## config.mk

```make
export PLATFORM = ihp-sg13g2
export DESIGN_NAME = vga_image_scanner
export DESIGN_NICKNAME = d
export VERILOG_FILES = /design/src/rtl/vga_image_scanner.sv
export SDC_FILE = /design/constraint.sdc
export NUM_CORES = 1
export LEC_CHECK = 0
export BUFFER_PORTS_ARGS = -buffer_cell sg13g2_buf_4
export CAP_MARGIN = 20
export CORE_MARGIN = 22
export CORE_UTILIZATION = 50
export DETAILED_ROUTE_END_ITERATION = 8
export GPL_TIMING_DRIVEN = 0
export PLACE_DENSITY = 0.77
export SYNTH_ARGS = -nofsm -noshare
export SYNTH_HDL_FRONTEND = slang
export SYNTH_SLANG_ARGS = --single-unit
```

## constraint.sdc

```tcl
create_clock -name clk -period 1.39 [get_ports clk]
set_clock_uncertainty 0.05 [all_clocks]
set_input_delay 0.139 -clock clk [delete_from_list [all_inputs] [get_ports clk]]
set_output_delay 0.139 -clock clk [all_outputs]
set_load 0.02 [all_outputs]
```

## src/rtl/vga_image_scanner.sv

```systemverilog
// VGA raster scanner: centred 256x256 ROM window, 3-bit to 8-bit grey expansion,
// frame-synchronous image selection. Define WIN_BORDER_EN to draw a white ring around the window.
module vga_image_scanner #(
  parameter int H_ACTIVE = 640,
  parameter int H_FP     = 16,
  parameter int H_SYNC   = 96,
  parameter int H_BP     = 48,
  parameter int V_ACTIVE = 480,
  parameter int V_FP     = 10,
  parameter int V_SYNC   = 2,
  parameter int V_BP     = 33,
  parameter int WIN_X0   = 192,
  parameter int WIN_Y0   = 112
) (
  input  logic       clk,
  input  logic       rst_n,
  input  logic       pix_en,
  input  logic       sel_next,
  output logic [1:0] mem_sel,
  output logic [7:0] xoff,
  output logic [7:0] yoff,
  input  logic [2:0] pixel,
  output logic       hsync,
  output logic       vsync,
  output logic       blank_n,
  output logic [7:0] red,
  output logic [7:0] green,
  output logic [7:0] blue,
  output logic       frame_start
);

  localparam logic [9:0] H_LAST   = 10'(H_ACTIVE + H_FP + H_SYNC + H_BP - 1);
  localparam logic [9:0] V_LAST   = 10'(V_ACTIVE + V_FP + V_SYNC + V_BP - 1);
  localparam logic [9:0] H_VIS    = 10'(H_ACTIVE);
  localparam logic [9:0] V_VIS    = 10'(V_ACTIVE);
  localparam logic [9:0] HS_BEGIN = 10'(H_ACTIVE + H_FP);
  localparam logic [9:0] HS_END   = 10'(H_ACTIVE + H_FP + H_SYNC);
  localparam logic [9:0] VS_BEGIN = 10'(V_ACTIVE + V_FP);
  localparam logic [9:0] VS_END   = 10'(V_ACTIVE + V_FP + V_SYNC);
  localparam logic [9:0] X0       = 10'(WIN_X0);
  localparam logic [9:0] Y0       = 10'(WIN_Y0);
  localparam logic [9:0] WIN_SIZE = 10'd256;

  typedef enum logic [1:0] {
    SEL_OLD = 2'd0,
    SEL_NEW = 2'd1,
    SEL_BG  = 2'd2
  } sel_e;

  function automatic sel_e sel_succ(input sel_e s);
    case (s)
      SEL_OLD: return SEL_NEW;
      SEL_NEW: return SEL_BG;
      default: return SEL_OLD;
    endcase
  endfunction

  logic [9:0] h_cnt_q, h_cnt_d;
  logic [9:0] v_cnt_q, v_cnt_d;
  logic       hsync_q, hsync_d;
  logic       vsync_q, vsync_d;
  logic       blank_n_q, blank_n_d;
  logic [7:0] rgb_q, rgb_d;
  logic       frame_start_q, frame_start_d;
  sel_e       sel_q, sel_d;
  logic       pending_q, pending_d;
  logic [2:0] sync_q, sync_d;

  logic [9:0] h_rel, v_rel;
  logic       in_win, visible, border;
  logic       h_wrap, frame_wrap, sel_rise;

  // Unsigned wrap-around makes a single compare cover both sides of the window.
  assign h_rel      = h_cnt_q - X0;
  assign v_rel      = v_cnt_q - Y0;
  assign in_win     = (h_rel < WIN_SIZE) && (v_rel < WIN_SIZE);
  assign visible    = (h_cnt_q < H_VIS) && (v_cnt_q < V_VIS);
  assign h_wrap     = (h_cnt_q == H_LAST);
  assign frame_wrap = h_wrap && (v_cnt_q == V_LAST);
  assign sel_rise   = sync_q[1] & ~sync_q[2];

  assign xoff = in_win ? v_rel[7:0] : 8'h00;
  assign yoff = in_win ? h_rel[7:0] : 8'h00;

`ifdef WIN_BORDER_EN
  logic [9:0] h_ring, v_ring;
  // Ring coordinates: 0 and 257 are the columns/lines just outside the window.
  assign h_ring = h_cnt_q - (X0 - 10'd1);
  assign v_ring = v_cnt_q - (Y0 - 10'd1);
  assign border = ((h_ring == 10'd0 || h_ring == 10'd257) && (v_ring < 10'd258)) ||
                  ((v_ring == 10'd0 || v_ring == 10'd257) && (h_ring < 10'd258));
`else
  assign border = 1'b0;
`endif

  always_comb begin
    // NOTE: every _d gets a hold default first, so no path through this block can infer a latch.
    h_cnt_d       = h_cnt_q;
    v_cnt_d       = v_cnt_q;
    hsync_d       = hsync_q;
    vsync_d       = vsync_q;
    blank_n_d     = blank_n_q;
    rgb_d         = rgb_q;
    frame_start_d = 1'b0;
    sel_d         = sel_q;
    sync_d        = {sync_q[1:0], sel_next};
    pending_d     = pending_q | sel_rise;

    if (pix_en) begin
      h_cnt_d = h_wrap ? 10'd0 : h_cnt_q + 10'd1;
      if (h_wrap) v_cnt_d = (v_cnt_q == V_LAST) ? 10'd0 : v_cnt_q + 10'd1;

      blank_n_d = visible;
      hsync_d   = !((h_cnt_q >= HS_BEGIN) && (h_cnt_q < HS_END));
      vsync_d   = !((v_cnt_q >= VS_BEGIN) && (v_cnt_q < VS_END));
      if (in_win)
        rgb_d = {pixel, pixel, pixel[2:1]};
      else if (border && visible)
        rgb_d = 8'hFF;
      else
        rgb_d = 8'h00;

      frame_start_d = frame_wrap;
      // An edge landing on the wrap itself stays pending for the next frame.
      if (frame_wrap) begin
        pending_d = sel_rise;
        if (pending_q) sel_d = sel_succ(sel_q);
      end
    end
  end

  // NOTE: sequential state uses non-blocking assignments so all flops sample the same pre-edge values.
  always_ff @(posedge clk or negedge rst_n) begin
    if (!rst_n) begin
      h_cnt_q       <= '0;
      v_cnt_q       <= '0;
      hsync_q       <= 1'b1;
      vsync_q       <= 1'b1;
      blank_n_q     <= 1'b0;
      rgb_q         <= '0;
      frame_start_q <= 1'b0;
      sel_q         <= SEL_BG;
      pending_q     <= 1'b0;
      sync_q        <= '0;
    end else begin
      h_cnt_q       <= h_cnt_d;
      v_cnt_q       <= v_cnt_d;
      hsync_q       <= hsync_d;
      vsync_q       <= vsync_d;
      blank_n_q     <= blank_n_d;
      rgb_q         <= rgb_d;
      frame_start_q <= frame_start_d;
      sel_q         <= sel_d;
      pending_q     <= pending_d;
      sync_q        <= sync_d;
    end
  end

  assign mem_sel     = sel_q;
  assign hsync       = hsync_q;
  assign vsync       = vsync_q;
  assign blank_n     = blank_n_q;
  assign red         = rgb_q;
  assign green       = rgb_q;
  assign blue        = rgb_q;
  assign frame_start = frame_start_q;

endmodule

```

==> results of run 1 <==
worst max path at each step:
stage / start / end / slack (ps) / cells after the start
finish: h_cnt_q[7]$_DFFE_PN0P_ / xoff[7] / 8 / 7
global route: h_cnt_q[6]$_DFFE_PN0P_ / xoff[7] / -70 / 7
CTS: v_cnt_q[4]$_DFFE_PN0P_ / xoff[0] / -30 / 6
detailed placement: pix_en / v_cnt_q[8]$_DFFE_PN0P_ / -180 / 7
global placement: pix_en / v_cnt_q[8]$_DFFE_PN0P_ / -50 / 6
floorplan: h_cnt_q[1]$_DFFE_PN0P_ / v_cnt_q[8]$_DFFE_PN0P_ / 220 / 5
power by group:
| part | internal [mW] | switching, mW | total (mW) |
|---|---|---|---|
| Combinational | 0.138 | 0.177 | 0.315 |
| Clock | 0.252 | 0.243 | 0.495 |
| Sequential | 1.42 | 0.0797 | 1.50 |
| Total | 1.81 | 0.499 | 2.31 |
worst max-delay path, delay by kind of cell (launching register included):
family,cells,cell delay (ps)
DFF,1,210
xor gates and xnor gates,1,130
buffers and inverters,3,340
and+or+nand+nor,3,280
area by class of cell:
| cell class | count | area share (%) |
|---|---|---|
| Buffer | 24 | 3.92 |
| Clock buffer | 9 | 2.80 |
| Clock inverter | 7 | 0.816 |
| Sequential cell | 33 | 34.9 |
| Multi-Input combinational cell | 134 | 30.3 |
| Timing Repair Buffer | 94 | 26.1 |
| Inverter | 10 | 1.17 |
kinds of logic after synthesis:
family / after synthesis
buffers and inverters: 38
and+or+nand+nor: 93
DFF: 33
xor gates and xnor gates: 18
AOI/OAI and AO/OA: 20
muxes: 3
cells in the final DEF (no fill, tap or decap):
cell           synthesis  final
inv_1                 10     17
or2_1                  3      3
xnor2_1               16     16
dlygate4sd3_1          0      1
a21oi_1                4      4
mux2_1                 3      3
nor3_1                 2      2
and4_2                 0      1
xor2_1                 2      2
and2_2                 0      1
and4_1                 2      1
buf_2                  2      3
nand3b_1               1      1
nor4_2                 3      3
nand2_1               13     11
nand4_1               10     10
buf_1                 26     61
nor2_2                 0      9
and3_1                 1      1
or3_1                  1      1
and2_1                12     11
nand2b_1              13     13
nor4_1                 2      2
nand3_1               12     12
or4_1                  1      1
buf_8                  0     16
nor2_1                17      8
dfrbpq_1              33     25
buf_4                  0     46
o21ai_1               16     16
nand2_2                0      2
dfrbpq_2               0      8
timing repair:
action | in CTS | in global routing
hold buffers | 1 | 0
pin swaps | 14 | 9
hold endpoints to repair | 1 | 0
endpoints found under the setup margin | 23 | 22
setup buffers | 23 | 10
resized for setup | 36 | 10
stage by stage:
| stage | util [%] | power, mW | instance area, µm² | setup TNS (ps) | instances |
|---|---|---|---|---|---|
| 2_1_floorplan | - | 1.67 | 3250 | 0 | 205 |
| 3_3_place_gp | 63.0 | 1.74 | 4010 | -129 | 257 |
| 3_5_place_dp | 64.2 | 1.76 | 4090 | -1810 | 268 |
| 4_1_cts | 72.5 | 2.31 | 4610 | -201 | 304 |
| 5_1_grt | 73.4 | 2.41 | 4670 | -547 | 311 |
| 6_report | 73.4 | 2.31 | 4670 | 0 | 311 |
state kept, by name, indices dropped and copies added (netlist names), 2 cells and up:
signal and flops:
blue 3, h_cnt_q 10, mem_sel 2, sync_q 3, v_cnt_q 10
routing by layer:
metal | up-vias | wire length, µm | track usage, %
Metal1 | 900 | - | -
Metal2 | 782 | 3730 | 17.3
Metal5 | - | 0 | 0
Metal3 | 49 | 3370 | 10.3
Metal4 | 0 | 244 | 0.182
==> impl_metrics.yaml, run 1 <==
outcome:
  status: "finished, final reports clean"
route:
  ant_nets: 0
  wl_per_cell_um: 23.6
  wirelength_um: 7340
  vias: 1731
  dr.pass1.iters: 4
  initialDrtViolationCount: 64
  drcViolationCount: 0
  vias_per_cell: 5.57
synthesis:
  synthXorXnorAreaFrac_pct: 8.04
  yosys_warnings: 1
  synth_cell_types: 24
  syn_area_um2: 3250
  synth_comb_area_leader: "simple AND/OR/NAND/NOR gates"
  yosysTopAreaCell: "dfrbpq_1"
  synthMuxAreaShare_pct: 1.67
  synth_common_cells: "dfrbpq_1, buf_1, nor2_1, o21ai_1, xnor2_1"
  ys_ff_latch: 33
  synth_compound_area_share_pct: 5.58
  yosysTopAreaCellShare_pct: 49.7
  syn_avg_cell_area_um2: 15.9
  synth_area_leaders: "dfrbpq_1, xnor2_1, buf_1"
  synthSimpleGateAreaFrac_pct: 27.0
  syn_nets: 212
  yosysMostFrequentCell: "dfrbpq_1"
  ys_seq_area_share_pct: 49.7
  synth_top_flop_cell: "dfrbpq_1"
  syn-instance-count: 205
die:
  die-area_um2: 15500
  io_pins: 53
  chipHeight_um: 125
  well_tap_count: 0
  coreArea_um2: 6360
  rows: 21
  fp.dieW_um: 125
  start_util_pct: 51.1
clock_network:
  cts_buffers: 9
  cts_sinks: 33
  clock_path_buffers: 2
  clk_latency_ps: 220
  htree_levels: 3
  cts_tree: "built"
  cts-root-buf: "buf_4"
  clk_pin_slew_ps: 40
grt:
  antenna_found_initial: 0
  grt_pass1_vias: 1674
  grt_use_total_pct: 6.71
  grt_max_degree: 9
  overflow: 0
  grt_pass1_wl_um: 11300
critical_path:
  rr_worst_depth: 7
  critical_path.max_stage_delay_ps: 210
  reg2reg_slack_ps: 70
  crit_type: "reg -> out"
  cpMaxStageDelayCell: "dfrbpq_2"
  critPathLaunchType: "register"
  reg2reg_from: "h_cnt_q[0]$_DFFE_PN0P_"
  crit_fanout: 8
  cp.arrival_ps: 1190
  required_ps: 1200
  path_cells: "nand2_2 > xnor2_1 > buf_1 > nand4_1 > buf_4 > nor2_2 > buf_8"
  cp-end-kind: "primary output"
  r2r_end: "v_cnt_q[8]$_DFFE_PN0P_"
timing:
  timing.fmax_mhz: 724
  max-slew-margin-rel_pct: 89.8
  hold_viol_final: 0
  worst_pin_slew_ps: 257
  fin_crit_ps: 1380
  fin_ws_ps: 7.83
  period_share_pct: 99.4
  setup_viol: 0
  grt_setup_unrepaired: "true"
  drv_slew: 0
  drv_fanout: 0
  whs_ps: 39.4
final_layout:
  areaGrowthSynthToFinish_pct: 43.7
  antennaDiodeCount: 0
  drive_gt1_share_pct: 28.6
  multi_input_area_um2: 1420
  final_nets: 313
  seq_area_um2: 1630
  fillers: 285
placed_design:
  portBuffers: 52
  pre_cts_ws_ps: -176
  dp_hpwl_um: 5240
  place_congestion: 0.598
hold_path:
  hold_path.startpoint: "pixel[2]"
  min_to: "blue[4]$_DFFE_PN0P_"
  hp-class: "in -> reg"
  hold_depth: 3
power:
  peakVddDrop_mv: 4.66
  power_per_cell_area_nw_per_um2: 495
  p_leak_nw: 148
flow_run:
  cap_viol_max_count: 0
Note: power is estimated with default switching activity, not from simulation.
==> run 2: changes to the inputs <==
- CORE_UTILIZATION: 50 -> 35
- PLACE_DENSITY: 0.77 -> default
==> impl_metrics.yaml, run 2 (synthesis results as in run 1) <==
critical_path:
  crit_type: "reg -> out"
  reg2reg_slack_ps: 100
  worst-path-stages: 5
  critPathLaunchType: "register"
  r2r_end: "v_cnt_q[8]$_DFFE_PN0P_"
  critical-path-top-delay-family: "simple AND/OR/NAND/NOR gates"
  critical_path.max_stage_delay_ps: 300
  critPathBufInv: 1
  reg2reg_from: "h_cnt_q[7]$_DFFE_PN0P_"
  path_cells: "and3_1 > o21ai_1 > and4_2 > and2_1 > buf_8"
  required_ps: 1200
  cp-end-kind: "primary output"
  crit_fanout: 8
  rr_worst_depth: 7
  cpMaxStageDelayCell: "and4_2"
  cp.arrival_ps: 1170
clock_network:
  clock_path_buffers: 2
  cts_tree: "built"
  clk_pin_slew_ps: 40
  cts_sinks: 33
  cts_buffers: 9
  htree_levels: 3
  cts-root-buf: "buf_4"
  clk_latency_ps: 220
route:
  wirelength_um: 6780
  drcViolationCount: 0
  routed.top_layer: "Metal4"
  wl_per_cell_um: 22.5
  initialDrtViolationCount: 71
  metal2Wirelength_um: 3310
  vias: 1611
  dr.pass1.iters: 4
  dr_wl_metal3_um: 3430
  route.metal4.wl_um: 45
  vias_per_cell: 5.35
  ant_nets: 0
power:
  peakVddDrop_mv: 7.69
  power_per_cell_area_nw_per_um2: 501
  p_total_mw: 2.28
  p_leak_nw: 315
grt:
  grt_max_degree: 9
  grt_pass1_wl_um: 10700
  grt_pass1_vias: 1686
  antenna_found_initial: 0
  grt_use_total_pct: 4.90
  overflow: 0
hold_path:
  hold_path.startpoint: "pixel[1]"
  hp-class: "in -> reg"
  min_to: "blue[6]$_DFFE_PN0P_"
  hold_depth: 3
final_layout:
  top_regs: "h_cnt_q: 10 flops, v_cnt_q: 10 flops"
  final_common_cell: "buf_4"
  utilization_pct: 50.1
  drive_gt1_share_pct: 29.2
  final_nets: 303
  mostFrequentLayoutCells: "buf_4, buf_1, dfrbpq_1, inv_1"
  antennaDiodeCount: 0
  areaGrowthSynthToFinish_pct: 39.8
timing:
  whs_ps: 42.6
  grt_setup_unrepaired: "true"
  fin_crit_ps: 1360
  hold_viol_final: 0
  fin_tns_setup_ps: 0
  period_share_pct: 97.6
  timing.fmax_mhz: 737
  max-slew-margin-rel_pct: 88.6
  drv_slew: 0
  worst_pin_slew_ps: 285
  setup_viol: 0
  drv_fanout: 0
  fin_ws_ps: 34.0
die:
  io_pins: 53
  fp.dieW_um: 140
  die-area_um2: 19700
  coreArea_um2: 9070
  well_tap_count: 0
  start_util_pct: 35.8
  chipHeight_um: 140
  rows: 25
placed_design:
  pre_cts_ws_ps: -195
  place_congestion: 0.552
  dp_hpwl_um: 5120
  portBuffers: 52
flow_run:
  cap_viol_max_count: 0
outcome:
  status: "finished, final reports clean"
==> run 2: timing repair <==
action | in CTS | in global routing
gates resized for setup | 23 | 16
setup buffers | 9 | 13
endpoints found under the setup margin | 23 | 23
hold endpoints to repair | 1 | 0
pin swaps | 6 | 10
hold buffers | 1 | 0
==> run 2: layout make-up <==
| class | instances | area [µm²] |
|---|---|---|
| plain buffers | 24 | 183 |
| clock buffers | 9 | 131 |
| clock inverters | 7 | 38.1 |
| fillers | 533 | 4530 |
| inverters | 10 | 54.4 |
| multi-input cells | 134 | 1420 |
| flip-flops and latches | 33 | 1630 |
| repair buffers | 84 | 1090 |
==> run 2: worst max path at each step <==
stage	from	endpoint	slack, ps
after floorplan	h_cnt_q[1]$_DFFE_PN0P_	v_cnt_q[8]$_DFFE_PN0P_	220
after global placement	pix_en	v_cnt_q[8]$_DFFE_PN0P_	-70
after detailed placement	pix_en	v_cnt_q[8]$_DFFE_PN0P_	-200
after CTS	v_cnt_q[4]$_DFFE_PN0P_	xoff[0]	-30
after global routing	h_cnt_q[7]$_DFFE_PN0P_	xoff[0]	-70
final	v_cnt_q[6]$_DFFE_PN0P_	xoff[1]	30
==> run 2: worst min-delay path, cell delays in order <==
cell     delay, ps
buf_4           60
nand4_1         40
o21ai_1         50
==> run 2: layer usage <==
layer | vias up | track usage [%]
Metal1 | 880 | -
Metal2 | 721 | 11.3
Metal3 | 10 | 8.52
Metal4 | 0 | 0.0715
Metal5 | - | 0
==> run 2: stage by stage <==
step / cell area (µm²) / std cells
final: 4550 / 301
after global routing: 4550 / 301
after CTS: 4430 / 290
after detailed placement: 4090 / 268
after global placement: 4010 / 257
after floorplan: 3250 / 205
==> run 2: where the power goes <==
part	internal (mW)	switching, mW	total [mW]
registers	1.42	0.0808	1.50
logic	0.137	0.162	0.300
clock network	0.252	0.224	0.476
==> run 3: changes to the inputs <==
- CELL_PAD_IN_SITES_DETAIL_PLACEMENT: default -> 1
- CELL_PAD_IN_SITES_GLOBAL_PLACEMENT: default -> 1
- PLACE_DENSITY_LB_ADDON: default -> 0.1
==> impl_metrics.yaml, run 3 (synthesis results as in run 1) <==
outcome:
  status: "finished, final reports clean"
grt:
  overflow: 0
  antenna_found_initial: 0
  grt_use_total_pct: 5.65
  grt_pass1_wl_um: 12000
  grt_pass1_vias: 1804
  grt_max_degree: 9
route:
  vias_per_cell: 5.42
  wirelength_um: 7870
  metal2Wirelength_um: 4020
  drcViolationCount: 0
  initialDrtViolationCount: 100
  dr_wl_metal3_um: 3800
  vias: 1680
  dr.pass1.iters: 5
  route.metal4.wl_um: 48
  wl_per_cell_um: 25.4
  ant_nets: 0
final_layout:
  final_nets: 312
  antennaDiodeCount: 0
  final_common_cell: "buf_1"
  drive_gt1_share_pct: 29.4
  final_cells: 310
  seq_area_um2: 1630
  areaGrowthSynthToFinish_pct: 43.7
  mostFrequentLayoutCells: "buf_1, buf_4, dfrbpq_1, inv_1"
  top_regs: "h_cnt_q: 10 flops, v_cnt_q: 10 flops"
  multi_input_area_um2: 1420
  fillers: 613
clock_network:
  clk_latency_ps: 230
  clk_pin_slew_ps: 40
  htree_levels: 3
  clock_path_buffers: 2
  cts-root-buf: "buf_4"
  cts_buffers: 9
  cts_sinks: 33
  cts_tree: "built"
hold_path:
  hold_depth: 3
  hp-class: "in -> reg"
  hold_path.startpoint: "pixel[0]"
  min_to: "blue[5]$_DFFE_PN0P_"
timing:
  whs_ps: 41.1
  fin_crit_ps: 1380
  drv_fanout: 0
  drv_slew: 0
  setup_viol: 0
  hold_viol_final: 0
  period_share_pct: 99.0
  max-slew-margin-rel_pct: 88.5
  grt_setup_unrepaired: "true"
  timing.fmax_mhz: 727
  worst_pin_slew_ps: 289
  fin_ws_ps: 14.4
critical_path:
  cp.arrival_ps: 1190
  reg2reg_from: "v_cnt_q[6]$_DFFE_PN0P_"
  rr_worst_depth: 7
  cp-end-kind: "primary output"
  required_ps: 1200
  critPathLaunchType: "register"
  crit_type: "reg -> out"
  crit_fanout: 8
  reg2reg_slack_ps: 40
  r2r_end: "mem_sel[0]$_DFFE_PN0P_"
die:
  well_tap_count: 0
  start_util_pct: 35.8
  io_pins: 53
  fp.dieW_um: 140
  die-area_um2: 19700
  coreArea_um2: 9070
  chipHeight_um: 140
  rows: 25
placed_design:
  place_congestion: 0.540
  dp_hpwl_um: 5820
  portBuffers: 52
  pre_cts_ws_ps: -239
  dp.cells: 268
power:
  peakVddDrop_mv: 4.30
  p_leak_nw: 285
  p_total_mw: 2.29
  power_per_cell_area_nw_per_um2: 490
flow_run:
  cap_viol_max_count: 0
run 3: changes by cell type in the layout (fill, tap and decap cells not counted), moves of 3 or more:
cell,before,now
dfrbpq_1,26,23
buf_4,54,47
buf_8,9,16
dfrbpq_2,7,10
buf_1,51,59
run 3: metal layers:
metal	up-vias	global-route usage, %	share of wire [%]
Metal3	8	9.65	48
Metal4	0	0	0.61
Metal5	-	0	0
Metal2	774	13.4	51
Metal1	898	-	-
run 3: layout make-up:
type / instances / area share [%]
Buffer: 24 / 3.92
Clock inverter: 7 / 0.815
Clock buffer: 9 / 2.80
Multi-Input combinational cell: 134 / 30.3
Timing Repair Buffer: 93 / 26.0
Sequential cell: 33 / 35.0
Inverter: 10 / 1.16
run 3: how the worst max path moves through the flow:
stage | start | end | slack (ps) | depth (start not counted)
after floorplan | h_cnt_q[1]$_DFFE_PN0P_ | v_cnt_q[8]$_DFFE_PN0P_ | 220 | 5
after global placement | pix_en | v_cnt_q[8]$_DFFE_PN0P_ | -120 | 6
after detailed placement | pix_en | v_cnt_q[8]$_DFFE_PN0P_ | -240 | 7
after CTS | v_cnt_q[4]$_DFFE_PN0P_ | xoff[1] | -60 | 6
after global routing | v_cnt_q[6]$_DFFE_PN0P_ | xoff[6] | -100 | 7
final | v_cnt_q[5]$_DFFE_PN0P_ | xoff[6] | 10 | 7
run 3: timing repair:
item | 4_1_cts | 5_1_grt
gates resized for setup | 32 | 15
pin swaps | 12 | 13
setup endpoints to repair | 24 | 29
hold endpoints to repair | 1 | 0
setup buffers | 17 | 15
hold buffers | 1 | 0
run 3: critical path, stage by stage, from the launching register on:
cell and delay [ps]:
dfrbpq_2 200, and3_1 90, o21ai_1 130, buf_1 100
nand4_1 110, buf_4 140, nor2_2 90, buf_8 90
run 3: stage by stage:
step	instance area, µm²	util (%)	setup TNS, ps
2_1_floorplan	3250	-	0
6_report	4670	51.5	0
3_3_place_gp	4010	44.2	-632
4_1_cts	4540	50.0	-473
5_1_grt	4670	51.5	-1560
3_5_place_dp	4090	45.0	-2940
run 3: report_power, final:
part           internal (mW)  switching (mW)
combinational          0.123           0.158
sequential              1.43          0.0848
clock                  0.252           0.243
total                   1.80           0.486
